`src/rtl/afe_capture_if.sv`:
```
// Pixel output stream: FWFT data with last flag and downstream ready.
interface afe_capture_if;
   logic [15:0] pix_data;
   logic        pix_valid;
   logic        pix_last;
   logic        pix_ready;

   modport master (output pix_data, pix_valid, pix_last, input pix_ready);
   modport slave  (input pix_data, pix_valid, pix_last, output pix_ready);
endinterface

```
`src/rtl/afe_capture.sv`:
```
// AFE line capture: samples the 8-bit DDR-style AFE bus on delayed adcclk
// edges, discards the ADC pipeline fill, and streams one line of 16-bit
// pixels through a 4-deep first-word-fall-through FIFO.
module afe_capture #(
   parameter int PIXELS     = 2592,
   parameter int PIPE_LAT   = 3,
   parameter int SAMPLE_DLY = 10
) (
   input  logic          clk,
   input  logic          rst_n,
   input  logic          adcclk,
   input  logic [7:0]    adc_data,
   input  logic          line_start,
   afe_capture_if.master pix,
   output logic          busy,
   output logic          overflow
);

   typedef enum logic [1:0] {IDLE, FLUSH, CAPTURE} state_t;

   localparam logic [4:0]  DLY    = 5'(SAMPLE_DLY);
   localparam logic [11:0] PIX_M1 = 12'(PIXELS - 1);
   localparam logic [11:0] LAT_M1 = 12'(PIPE_LAT - 1);

   logic        r_adcclk_d;
   logic [4:0]  r_dly;
   logic        r_dly_rise;
   logic [7:0]  r_hi;
   logic        r_hi_vld;
   state_t      r_state;
   logic [11:0] r_flush_cnt;
   logic [11:0] r_pix_cnt;
   logic [16:0] r_mem [4];
   logic [1:0]  r_wp;
   logic [1:0]  r_rp;
   logic [2:0]  r_cnt;
   logic        r_ovf;

   logic w_rise, w_fall, w_stb, w_stb_hi, w_stb_lo, w_done;
   logic w_push, w_last, w_pop, w_full, w_wr, w_valid;

   assign w_rise   = adcclk & ~r_adcclk_d;
   assign w_fall   = ~adcclk & r_adcclk_d;
   assign w_stb    = (r_dly == 5'd1);
   assign w_stb_hi = w_stb & r_dly_rise;
   assign w_stb_lo = w_stb & ~r_dly_rise;
   // A sample only completes if its high byte was seen in this line.
   assign w_done   = w_stb_lo & r_hi_vld;
   // A restart on the completing cycle discards the sample.
   assign w_push   = (r_state == CAPTURE) & w_done & ~line_start;
   assign w_last   = (r_pix_cnt == PIX_M1);
   assign w_valid  = (r_cnt != 3'd0);
   assign w_pop    = w_valid & pix.pix_ready;
   assign w_full   = (r_cnt == 3'd4);
   // At full, a same-cycle pop frees the slot being written.
   assign w_wr     = w_push & (~w_full | w_pop);

   assign pix.pix_valid = w_valid;
   assign pix.pix_data  = w_valid ? r_mem[r_rp][15:0] : 16'h0000;
   assign pix.pix_last  = w_valid & r_mem[r_rp][16];
   assign busy          = (r_state != IDLE);
   assign overflow      = r_ovf;

   // Edge detect and per-edge delay counter; free-running in every state.
   always_ff @(posedge clk or negedge rst_n) begin
      if (!rst_n) begin
         r_adcclk_d <= 1'b0;
         r_dly      <= '0;
         r_dly_rise <= 1'b0;
      end else begin
         r_adcclk_d <= adcclk;
         if (w_rise | w_fall) begin
            r_dly      <= DLY;
            r_dly_rise <= w_rise;
         end else if (r_dly != 5'd0) begin
            r_dly <= r_dly - 5'd1;
         end
      end
   end

   // High-byte latch; validity is dropped at line start and once consumed.
   always_ff @(posedge clk or negedge rst_n) begin
      if (!rst_n) begin
         r_hi     <= '0;
         r_hi_vld <= 1'b0;
      end else if (line_start) begin
         r_hi_vld <= 1'b0;
      end else if (w_stb_hi) begin
         r_hi     <= adc_data;
         r_hi_vld <= 1'b1;
      end else if (w_stb_lo) begin
         r_hi_vld <= 1'b0;
      end
   end

   // Line FSM: discard pipeline fill, then count PIXELS samples.
   always_ff @(posedge clk or negedge rst_n) begin
      if (!rst_n) begin
         r_state     <= IDLE;
         r_flush_cnt <= '0;
         r_pix_cnt   <= '0;
      end else if (line_start) begin
         r_state     <= (PIPE_LAT == 0) ? CAPTURE : FLUSH;
         r_flush_cnt <= '0;
         r_pix_cnt   <= '0;
      end else begin
         case (r_state)
            FLUSH: if (w_done) begin
               r_flush_cnt <= r_flush_cnt + 12'd1;
               if (r_flush_cnt == LAT_M1) r_state <= CAPTURE;
            end
            CAPTURE: if (w_done) begin
               // Counts even when the FIFO drops the sample.
               r_pix_cnt <= r_pix_cnt + 12'd1;
               if (w_last) r_state <= IDLE;
            end
            default: ;
         endcase
      end
   end

   // Output FIFO with sticky overflow on a dropped write.
   always_ff @(posedge clk or negedge rst_n) begin
      if (!rst_n) begin
         for (int i = 0; i < 4; i++) r_mem[i] <= '0;
         r_wp  <= '0;
         r_rp  <= '0;
         r_cnt <= '0;
         r_ovf <= 1'b0;
      end else begin
         if (w_wr) begin
            r_mem[r_wp] <= {w_last, r_hi, adc_data};
            r_wp        <= r_wp + 2'd1;
         end
         if (w_pop) r_rp <= r_rp + 2'd1;
         case ({w_wr, w_pop})
            2'b10:   r_cnt <= r_cnt + 3'd1;
            2'b01:   r_cnt <= r_cnt - 3'd1;
            default: ;
         endcase
         if (w_push & w_full & ~w_pop) r_ovf <= 1'b1;
      end
   end

endmodule

```
`src/flat_wrapper.sv`:
```
// flat-port wrapper written by rule: the top's interface ports become plain ports
module afe_capture_flat 
#(
   parameter int PIXELS     = 2592,
   parameter int PIPE_LAT   = 3,
   parameter int SAMPLE_DLY = 10
)
  (clk, rst_n, adcclk, adc_data, line_start, busy, overflow, pix_pix_data, pix_pix_valid, pix_pix_last, pix_pix_ready);
  afe_capture_if pix_i ();
  input  logic clk;
  input  logic rst_n;
  input  logic adcclk;
  input  logic [7:0] adc_data;
  input  logic line_start;
  output logic busy;
  output logic overflow;
  output wire logic [$bits(pix_i.pix_data)-1:0] pix_pix_data;
  output wire logic [$bits(pix_i.pix_valid)-1:0] pix_pix_valid;
  output wire logic [$bits(pix_i.pix_last)-1:0] pix_pix_last;
  input wire logic [$bits(pix_i.pix_ready)-1:0] pix_pix_ready;
  assign pix_pix_data = pix_i.pix_data;
  assign pix_pix_valid = pix_i.pix_valid;
  assign pix_pix_last = pix_i.pix_last;
  assign pix_i.pix_ready = pix_pix_ready;
  afe_capture #(.PIXELS(PIXELS), .PIPE_LAT(PIPE_LAT), .SAMPLE_DLY(SAMPLE_DLY)) u_core (.clk(clk), .rst_n(rst_n), .adcclk(adcclk), .adc_data(adc_data), .line_start(line_start), .pix(pix_i), .busy(busy), .overflow(overflow));
endmodule
```
`config.mk`:
```
export PLATFORM = asap7
export DESIGN_NAME = afe_capture_flat
export DESIGN_NICKNAME = d
export VERILOG_FILES = /design/src/rtl/afe_capture_if.sv /design/src/rtl/afe_capture.sv /design/src/flat_wrapper.sv
export SDC_FILE = /design/constraint.sdc
export NUM_CORES = 1
export LEC_CHECK = 0
export ABC_AREA = 1
export BUFFER_PORTS_ARGS = -buffer_cell BUFx2_ASAP7_75t_R
export CAP_MARGIN = 25
export CORE_ASPECT_RATIO = 1.2
export CORE_MARGIN = 2.5
export CORE_UTILIZATION = 40
export CORNER = BC
export DETAILED_ROUTE_END_ITERATION = 8
export PLACE_DENSITY = 0.71
export SYNTH_ARGS = -nofsm -noshare
export SYNTH_HDL_FRONTEND = slang
export SYNTH_SLANG_ARGS = --single-unit
```
`constraint.sdc`:
```
# times in ps, capacitances in fF
create_clock -name clk -period 200 [get_ports clk]
set_clock_uncertainty 15 [all_clocks]
set_input_delay 10 -clock clk [delete_from_list [all_inputs] [get_ports clk]]
set_output_delay 10 -clock clk [all_outputs]
set_load 0.5 [all_outputs]
```
==> flow_summary.ini, run 1 <==
[status]
outcome = finished, violations left
violations = negative setup slack

[routing]
wl_per_cell_um = 2.00
via_count = 7092
drc = 0
drt-initial-drc-count = 106
drt-pass1-iter-count = 2
post_drt_via_cell_ratio = 6.63
ant_nets = 0
routed_wl_um = 2140

[timing]
slew_violations = 0
timing.final.hold_violations = 0
finalCritPeriodShare_pct = 115
timing.setup.tns_ps = -853
rsz0062_at_grt = yes
timing.fmax_mhz = 4360
fin_ws_ps = -29.5
setup_viol = 88
post-route-min-period_ps = 230
relSlewSlack_pct = 65.8
worst_pin_slew_ps = 109

[floorplanning]
die_area_um2 = 416
io_pins = 33
num_rows = 61
core_um2 = 230
die_x_um = 19.0
start_util_pct = 41.1
fp.dieH_um = 21.9

[global_route]
grt_pass1_wl_um = 3310
grt_use_total_pct = 6.08
grt_max_degree = 60
grt_pass1_vias = 6458
overflow = 0

[worst_setup_path]
slowest_stage = DFFASRHQNx1
path_cells = BUFx6f -> BUFx6f -> BUFx12f -> AO21x1 -> AOI21x1 -> BUFx3
worst-path-max-fanout = 9
crit_top_cell = BUFx6f
max_stage_delay_ps = 48
crit_family = buffers and inverters
arrival_ps = 205
end_kind = primary output
cp.required_ps = 175
cp-start-kind = flop
path_buf_inv = 4
path_class = reg2out

[logic_synthesis]
synth_top_area_cell = DFFASRHQNx1
async_reset_ff_share_pct = 100
yosysSeqAreaShare_pct = 47.2
synth_most_common_cell = AO21x1
syn_avg_cell_area_um2 = 0.146
synth_area_um2 = 94.7
yosysUniqueCellTypes = 35
synth_area_leaders = DFFASRHQNx1, AO21x1, OAI21x1
yosys_warnings = 1
synth.cells.most_frequent = AO21x1, DFFASRHQNx1, OAI21x1, INVx1, NOR2x1
synth_ff_type = DFFASRHQNx1
syn_inst = 648
synth_seq_cells = 118
yosysTopAreaCellShare_pct = 47.2

[clock_network]
clock_latency_ps = 61
cts_buffers = 17
clkTransAtPathRegs_ps = 11
root_buffer = BUFx4
cts_buffer_depth = 2
cts.sink_count = 118
h-tree-depth = 4
cts_tree = built

[final_layout]
area_delta_synth_final_pct = 33.0
nets = 949
drive_gt1_share_pct = 31.6
fill_cells = 1097
diodes = 0

[pwr]
ir_drop_mv = 7.29
power_density_mw_per_mm2 = 25900
power_mw = 3.27
leakage_nw = 77.2

[placed_design]
place_ws_ps = -1.26
dp_hpwl_um = 1340
io_buffers = 32
gp_congestion = 0.542

[hold_path]
hold_class = in2reg

[job]
maxCapViolCount = 0
kinds of logic (layout without fill, tap and decap cells):
| group | after synthesis | count (layout) | synth area share, % |
|---|---|---|---|
| simple gates | 132 | 132 | 14.0 |
| fa+ha+maj | 1 | 1 | 0.139 |
| other cells | 1 | 118 | 0.0462 |
| buf+inv | 102 | 285 | 7.04 |
| xor+xnor | 7 | 7 | 1.19 |
| compound gates | 287 | 287 | 30.4 |
| flops | 118 | 118 | 47.2 |
cell usage in the layout, fill, tap and decap left out, types with 15 or more instances in the layout:
cell type	instances
BUFx2	81
TIEHIx1	118
BUFx3	74
INVx1	45
NOR2x1	39
DFFASRHQNx1	118
OAI21x1	79
BUFx6f	28
AND3x1	15
AOI21x1	34
AO21x1	158
NAND2x1	19
AND2x2	16
BUFx10	16
what timing repair did:
action,CTS,global route
endpoints found under the setup margin,92,113
setup buffers,13,11
gates resized for setup,65,35
gates cloned,9,4
hold buffers,59,0
hold endpoints to repair,194,0
pin swaps,35,59
final timing paths:
| kind | to | slack (ps) | depth (start not counted) | from |
|---|---|---|---|---|
| worst min-delay path | u_core.r_rp[1] | 2 | 6 | pix_pix_ready |
| worst max register to register | u_core.r_cnt[2] | -21 | 10 | u_core.r_cnt[0] |
| worst max-delay path | pix_pix_data[6] | -30 | 6 | u_core.r_rp[1] |
| worst min register to register | u_core.r_pix_cnt[1] | 25 | 1 | u_core.r_pix_cnt[1] |
| max in group asynchronous | u_core.r_flush_cnt[1] | 119 | 7 | rst_n |
| min in group asynchronous | u_core.r_mem[55] | 5 | 7 | rst_n |
power breakdown:
| group | switching, mW | total, mW | leakage [nW] | internal [mW] |
|---|---|---|---|---|
| sequential | 0.0939 | 0.892 | 14.4 | 0.799 |
| combinational | 0.596 | 1.30 | 57.8 | 0.702 |
| clock | 0.372 | 1.08 | 5.00 | 0.707 |
stage by stage:
| step | area [µm²] | cells | hold slack (ps) | utilization (%) |
|---|---|---|---|---|
| final | 126 | 1070 | 1.94 | 54.7 |
| after global routing | 126 | 1070 | 0.902 | 54.7 |
| after CTS | 123 | 1056 | 1.37 | 53.5 |
| after detailed placement | 109 | 945 | -0.0834 | 47.4 |
| after global placement | 109 | 945 | -0.0260 | 47.4 |
| after floorplan | 100 | 765 | -21.9 | - |
metal layers:
metal | track usage, % | wire, µm | vias up
M1 | - | - | 2650
M4 | 1.61 | 245 | 38
M2 | 13.4 | 726 | 3976
M6 | 0 | 0 | 0
M3 | 13.1 | 1140 | 428
M7 | 0 | 0 | -
M5 | 1.26 | 31 | 0
worst register-to-register path, stage by stage (launching register included):
cell         delay (ps)
DFFASRHQNx1          48
NAND2x2              15
BUFx6f               15
NOR2x2               13
BUFx3                18
INVx3                 7
AND2x4               16
OAI21x1              13
NOR2x1               12
AOI21x1               9
XOR2x2               25
state kept, by name (all words and copies together), names as in the netlist:
name	cells
u_core.r_mem	68
u_core.r_flush_cnt	12
u_core.r_pix_cnt	12
u_core.r_hi	8
u_core.r_dly	5
u_core.r_cnt	3
u_core.r_rp	2
u_core.r_state	2
u_core.r_wp	2
u_core.overflow	1
u_core.r_adcclk_d	1
u_core.r_dly_rise	1
u_core.r_hi_vld	1
final cells by class:
cell class              instances  area [µm²]  area share [%]
tie cells                     118        5.16            4.10
clock buffers                  26        5.03            3.99
clock inverters                 5       0.379           0.301
well taps                     122        3.56            2.82
multi-input cells             427        44.2            35.1
repair inverters                1       0.117          0.0926
inverters                      57        2.86            2.27
repair buffers                196        20.0            15.8
flip-flops and latches        118        44.7            35.5
Note: power is estimated with default switching activity, not from simulation.
==> run 2: changes to the inputs <==
ABC_AREA = 0   (was 1)
HOLD_SLACK_MARGIN = 3.0   (was not set)
==> run 2 against run 1 <==
  * Highest routed layer unchanged
  * Via count fell by 6.9%
  * The run still ends with negative setup slack unresolved
  * Worst hold slack improved by 1.6 ps
  * Non-clock buffer count fell by 11
  * Sequential power barely moved
  * Total power rose by 0.88%
  * Die area fell by 2.2%
==> flow_summary.ini, run 2 <==
[routing]
post_drt_via_cell_ratio = 6.43
drc = 0
ant_nets = 0
via_count = 6606
drt-initial-drc-count = 115
wl_per_cell_um = 1.89
drt-pass1-iter-count = 3
routed_wl_um = 1940

[clock_network]
clkTransAtPathRegs_ps = 11
h-tree-depth = 4
cts_tree = built
clock_latency_ps = 62
cts.sink_count = 118
cts_buffers = 17
cts_buffer_depth = 2
root_buffer = BUFx4

[timing]
post-route-min-period_ps = 237
worst_pin_slew_ps = 98.1
fin_ws_ps = -37.0
slew_violations = 0
relSlewSlack_pct = 69.3
timing.fmax_mhz = 4220
finalCritPeriodShare_pct = 119
rsz0062_at_grt = yes
timing.final.hold_violations = 0
timing.setup.tns_ps = -3364
setup_viol = 120

[worst_setup_path]
rr_worst_depth = 6
path_class = reg2reg
slowest_stage = OR5x2
r2r-start = u_core.r_dly[4]
max_stage_delay_ps = 50
path_buf_inv = 1
r2r_slack_ps = -37
crit_family = simple AND/OR/NAND/NOR gates
cp-start-kind = flop
worst-path-max-fanout = 7
cp-startpoint = u_core.r_dly[4]
critical_path_depth = 6
r2r_end = u_core.r_mem[31]
cp.required_ps = 232
endpoint = u_core.r_mem[31]
end_kind = flop
path_cells = NAND2x1 -> OR5x2 -> OR5x2 -> BUFx6f -> NAND2x1 -> OA21x2
arrival_ps = 269

[floorplanning]
die_area_um2 = 407
io_pins = 33
num_rows = 60
start_util_pct = 41.2
die_x_um = 18.8
core_um2 = 223
fp.dieH_um = 21.6

[pwr]
leakage_nw = 71.3
power_mw = 3.30
ir_drop_mv = 9.51
power_density_mw_per_mm2 = 27200

[logic_synthesis]
synth_ff_type = DFFASRHQNx1
syn_avg_cell_area_um2 = 0.149
async_reset_ff_share_pct = 100
synth_top_area_cell = DFFASRHQNx1
yosys_warnings = 1
syn_inst = 616
yosysUniqueCellTypes = 30
synth_area_um2 = 92.0
synth.cells.most_frequent = DFFASRHQNx1, NAND2x1, OA21x2, INVx1, OA211x2
yosysSeqAreaShare_pct = 48.6
synth_area_leaders = DFFASRHQNx1, NAND2x1, OA21x2
synth_most_common_cell = DFFASRHQNx1
yosysTopAreaCellShare_pct = 48.6
synth_seq_cells = 118

[placed_design]
gp_congestion = 0.529
dp_hpwl_um = 1160
placed_cells = 907
io_buffers = 32

[status]
violations = negative setup slack
outcome = finished, violations left

[final_layout]
nets = 908
layout.cells.non_filler = 1028
largest_reg_flops = 68
drive_gt1_share_pct = 48.7
regMostFlops = u_core.r_mem
final_cell_mix = DFFASRHQNx1, TIEHIx1, OA21x2, NAND2x1, BUFx2
seqCellArea_um2 = 44.7
multi_input_area_um2 = 42.3
fill_cells = 1104
diodes = 0
largestRegisters = u_core.r_mem: 68 flops, u_core.r_flush_cnt: 12 flops, u_core.r_pix_cnt: 12 flops
area_delta_synth_final_pct = 31.6

[job]
maxCapViolCount = 0

[global_route]
grt_pass1_wl_um = 3080
grt_pass1_vias = 6121
grt_max_degree = 27
overflow = 0
grt_use_total_pct = 5.77

[hold_path]
hold_class = in2async
run 2: worst min-delay path: stages:
cell   delay [ps]
BUFx2          10
BUFx2          11
BUFx2          11
BUFx2          12
BUFx2          12
BUFx2          40
run 2: layout make-up:
| type | instances | area share (%) |
|---|---|---|
| inverters | 63 | 2.29 |
| clock inverters | 8 | 0.578 |
| flip-flops and latches | 118 | 37.0 |
| multi-input cells | 392 | 34.9 |
| well taps | 120 | 2.89 |
| repair buffers | 185 | 14.2 |
| clock buffers | 24 | 3.87 |
| tie cells | 118 | 4.26 |
run 2: where the power goes:
group,switching (mW),internal (mW),leakage (nW)
logic,0.561,0.770,52.6
clock network,0.401,0.675,4.96
registers,0.0807,0.810,13.8
run 2: cell families after synthesis:
family	count (synthesis)	synth area share, %
flip-flops	118	48.6
other	1	0.0476
adder cells (fa/ha/maj)	1	0.143
XOR/XNOR	22	3.84
AND/OR/NAND/NOR	207	20.6
AO/OA/AOI/OAI	162	18.8
buffers and inverters	105	8.04
run 2: timing repair:
item | CTS | global route
setup buffers | 15 | 6
pin swaps | 23 | 19
hold buffers | 59 | 0
endpoints found under the setup margin | 123 | 124
cloned | 10 | 4
resized for setup | 57 | 24
endpoints found under the hold margin | 200 | 0
run 2: layer usage:
layer	GRT usage (%)	wire length, µm	up-vias
M1	-	-	2506
M2	12.7	716	3726
M3	12.4	1030	342
M4	1.43	159	32
M5	1.29	34	0
M6	0	0	0
M7	0	0	-
run 2: worst min path at each step:
stage / depth (start not counted) / slack (ps) / end
floorplan: 0 / -22 / u_core.overflow
global placement: 1 / 2 / u_core.r_adcclk_d
detailed placement: 1 / 2 / u_core.r_adcclk_d
CTS: 7 / 4 / u_core.r_state[1]
global route: 7 / 6 / u_core.r_state[1]
finish: 6 / 4 / u_core.r_mem[38]
run 2: per-stage QoR:
stage	utilization (%)	setup WS [ps]	hold WS (ps)	cell area [µm²]
6_report	54.3	-37.0	3.50	121
3_5_place_dp	47.5	-32.7	2.10	106
2_1_floorplan	-	-32.4	-21.9	98.8
5_1_grt	54.3	-39.0	5.65	121
4_1_cts	53.5	-31.4	3.89	119
3_3_place_gp	47.5	-31.8	2.42	106
==> run 3: changes to the inputs <==
PLACE_DENSITY = 0.64   (was 0.71)
==> run 3 against run 2 <==
  * Worst setup slack got worse by 0.35 ps
  * Cell count rose by 1.7%
  * Clock-buffer cell count rose by 3
  * Global-route usage rose by 0.23 points
  * Critical path type unchanged
  * Core utilization rose by 1.6 points
  * Combinational power barely moved
  * Maximum frequency fell by 0.15%
  * The run still ends with negative setup slack unresolved
  * Largest power group unchanged
  * Wire length rose by 9.8%
  * Total power rose by 0.23%
  * Register-to-register slack barely moved
  * Die area did not move
==> flow_summary.ini, run 3 (same netlist as run 2, synthesis figures left out) <==
[clock_network]
cts_buffer_depth = 2
clkTransAtPathRegs_ps = 11
cts_tree = built
cts_buffers = 17
h-tree-depth = 4
clock_latency_ps = 63
root_buffer = BUFx4
cts.sink_count = 118

[floorplanning]
num_rows = 60
die_area_um2 = 407
start_util_pct = 41.2
fp.dieH_um = 21.6
core_um2 = 223
die_x_um = 18.8
io_pins = 33

[final_layout]
seqCellArea_um2 = 44.7
largestRegisters = u_core.r_mem: 68 flops, u_core.r_flush_cnt: 12 flops, u_core.r_pix_cnt: 12 flops
fill_cells = 1091
drive_gt1_share_pct = 52.6
largest_reg_flops = 68
nets = 925
regMostFlops = u_core.r_mem
multi_input_area_um2 = 43.8
diodes = 0
final_cell_mix = DFFASRHQNx1, TIEHIx1, OA21x2, BUFx2, BUFx3
fin_util_pct = 55.9
area_delta_synth_final_pct = 35.6
layout.cells.non_filler = 1045

[global_route]
grt.busiest_layer = M3
grtUsagem4_pct = 1.51
grt_pass1_vias = 6294
grt_pass1_wl_um = 3190
grtUsagem3_pct = 13.3
grt_max_degree = 27
m2_usage_pct = 12.7
overflow = 0
grt_use_total_pct = 5.99

[timing]
rsz0062_at_grt = yes
slew_violations = 0
finalCritPeriodShare_pct = 119
timing.fmax_mhz = 4210
relSlewSlack_pct = 72.5
post-route-min-period_ps = 237
timing.final.hold_violations = 0
setup_viol = 119
fin_ws_ps = -37.4
worst_pin_slew_ps = 87.8

[pwr]
leakage_nw = 77.3
power_density_mw_per_mm2 = 26500
ir_drop_mv = 10.5

[routing]
wl_per_cell_um = 2.04
ant_nets = 0
drc = 0
wl_m4_um = 188
drt-initial-drc-count = 132
via_count = 6926
wl_m3_um = 1180
wl_m2_um = 732
drt-pass1-iter-count = 4
post_drt_via_cell_ratio = 6.63
routed_wl_um = 2130

[hold_path]
hold_depth = 6
hold_class = in2reg
hold_path.startpoint = pix_pix_ready
hold_end = u_core.r_rp[0]

[worst_setup_path]
cp-start-kind = flop
arrival_ps = 268
crit_top_cell = BUFx6f
cp.required_ps = 230
r2r_end = u_core.r_flush_cnt[10]
max_stage_delay_ps = 46
r2r_slack_ps = -37
worst-path-max-fanout = 6
rr_worst_depth = 8
r2r-start = u_core.r_dly_rise
end_kind = flop
path_cells = INVx1 -> OR5x2 -> BUFx6f -> BUFx6f -> OA21x2 -> BUFx6f -> OAI21x1 -> OA211x2
slowest_stage = OR5x2
path_class = reg2reg

[job]
maxCapViolCount = 0

[placed_design]
dp_hpwl_um = 1240
placed_cells = 911
io_buffers = 32
gp_congestion = 0.513

[status]
violations = negative setup slack
outcome = finished, violations left
-- run 3: cell types whose count changed in the layout (fill, tap and decap cells not counted), moves of 4 or more --
cell,delta
NAND2x1,-27
BUFx6f,+7
NAND2x2,+27
BUFx12f,+4
BUFx2,+12
-- run 3: repair_timing --
action / in CTS / in global routing
hold buffers: 61 / 0
gates cloned: 8 / 10
endpoints found under the hold margin: 197 / 0
resized for setup: 39 / 78
endpoints found under the setup margin: 124 / 124
setup buffers: 15 / 11
pin swaps: 18 / 26
-- run 3: through the flow --
step	TNS (ps)	setup slack, ps	instance area, µm²	power (mW)	hold WS (ps)
floorplan	-2388	-32.4	98.8	1.69	-21.9
global placement	-2192	-31.7	106	1.98	1.89
detailed placement	-2246	-32.8	106	1.99	2.43
CTS	-3339	-34.8	119	3.25	3.09
global route	-3996	-41.8	125	3.41	3.28
finish	-3494	-37.4	125	3.31	4.84
-- run 3: layout make-up --
| class | count | share of cell area, % |
|---|---|---|
| clock buffers | 27 | 3.96 |
| clock inverters | 5 | 0.316 |
| inverters | 63 | 2.22 |
| multi-input cells | 392 | 35.1 |
| flip-flops and latches | 118 | 35.9 |
| well taps | 120 | 2.81 |
| tie cells | 118 | 4.14 |
| repair buffers | 202 | 15.5 |
-- run 3: worst max-delay path by stage --
| stage | startpoint | endpoint | slack, ps | depth (start not counted) |
|---|---|---|---|---|
| after floorplan | u_core.r_dly[2] | u_core.r_mem[32] | -32 | 9 |
| after global placement | u_core.r_dly[3] | u_core.r_cnt[2] | -32 | 6 |
| after detailed placement | u_core.r_dly[3] | u_core.r_cnt[2] | -33 | 6 |
| after CTS | u_core.r_rp[0] | pix_pix_last | -35 | 6 |
| after global routing | u_core.r_dly_rise | u_core.r_flush_cnt[10] | -42 | 8 |
| final | u_core.r_dly_rise | u_core.r_flush_cnt[10] | -37 | 8 |
-- run 3: metal layers --
layer	vias to the layer above	share of wire [%]
M7	-	0
M6	0	0
M5	0	1.6
M4	41	8.8
M3	401	55
M2	3943	34
M1	2541	-
-- run 3: report_power, final --
| part | switching [mW] | leakage [nW] | internal [mW] | total [mW] |
|---|---|---|---|---|
| clock network | 0.374 | 4.88 | 0.688 | 1.06 |
| registers | 0.0841 | 13.8 | 0.811 | 0.895 |
| logic | 0.566 | 58.6 | 0.783 | 1.35 |
-- run 3: critical path: cells and delay by family, from the launching register on --
family | cells | cell delay, ps
buf+inv | 4 | 61
compound gates | 3 | 54
simple gates | 1 | 46
flops | 1 | 43
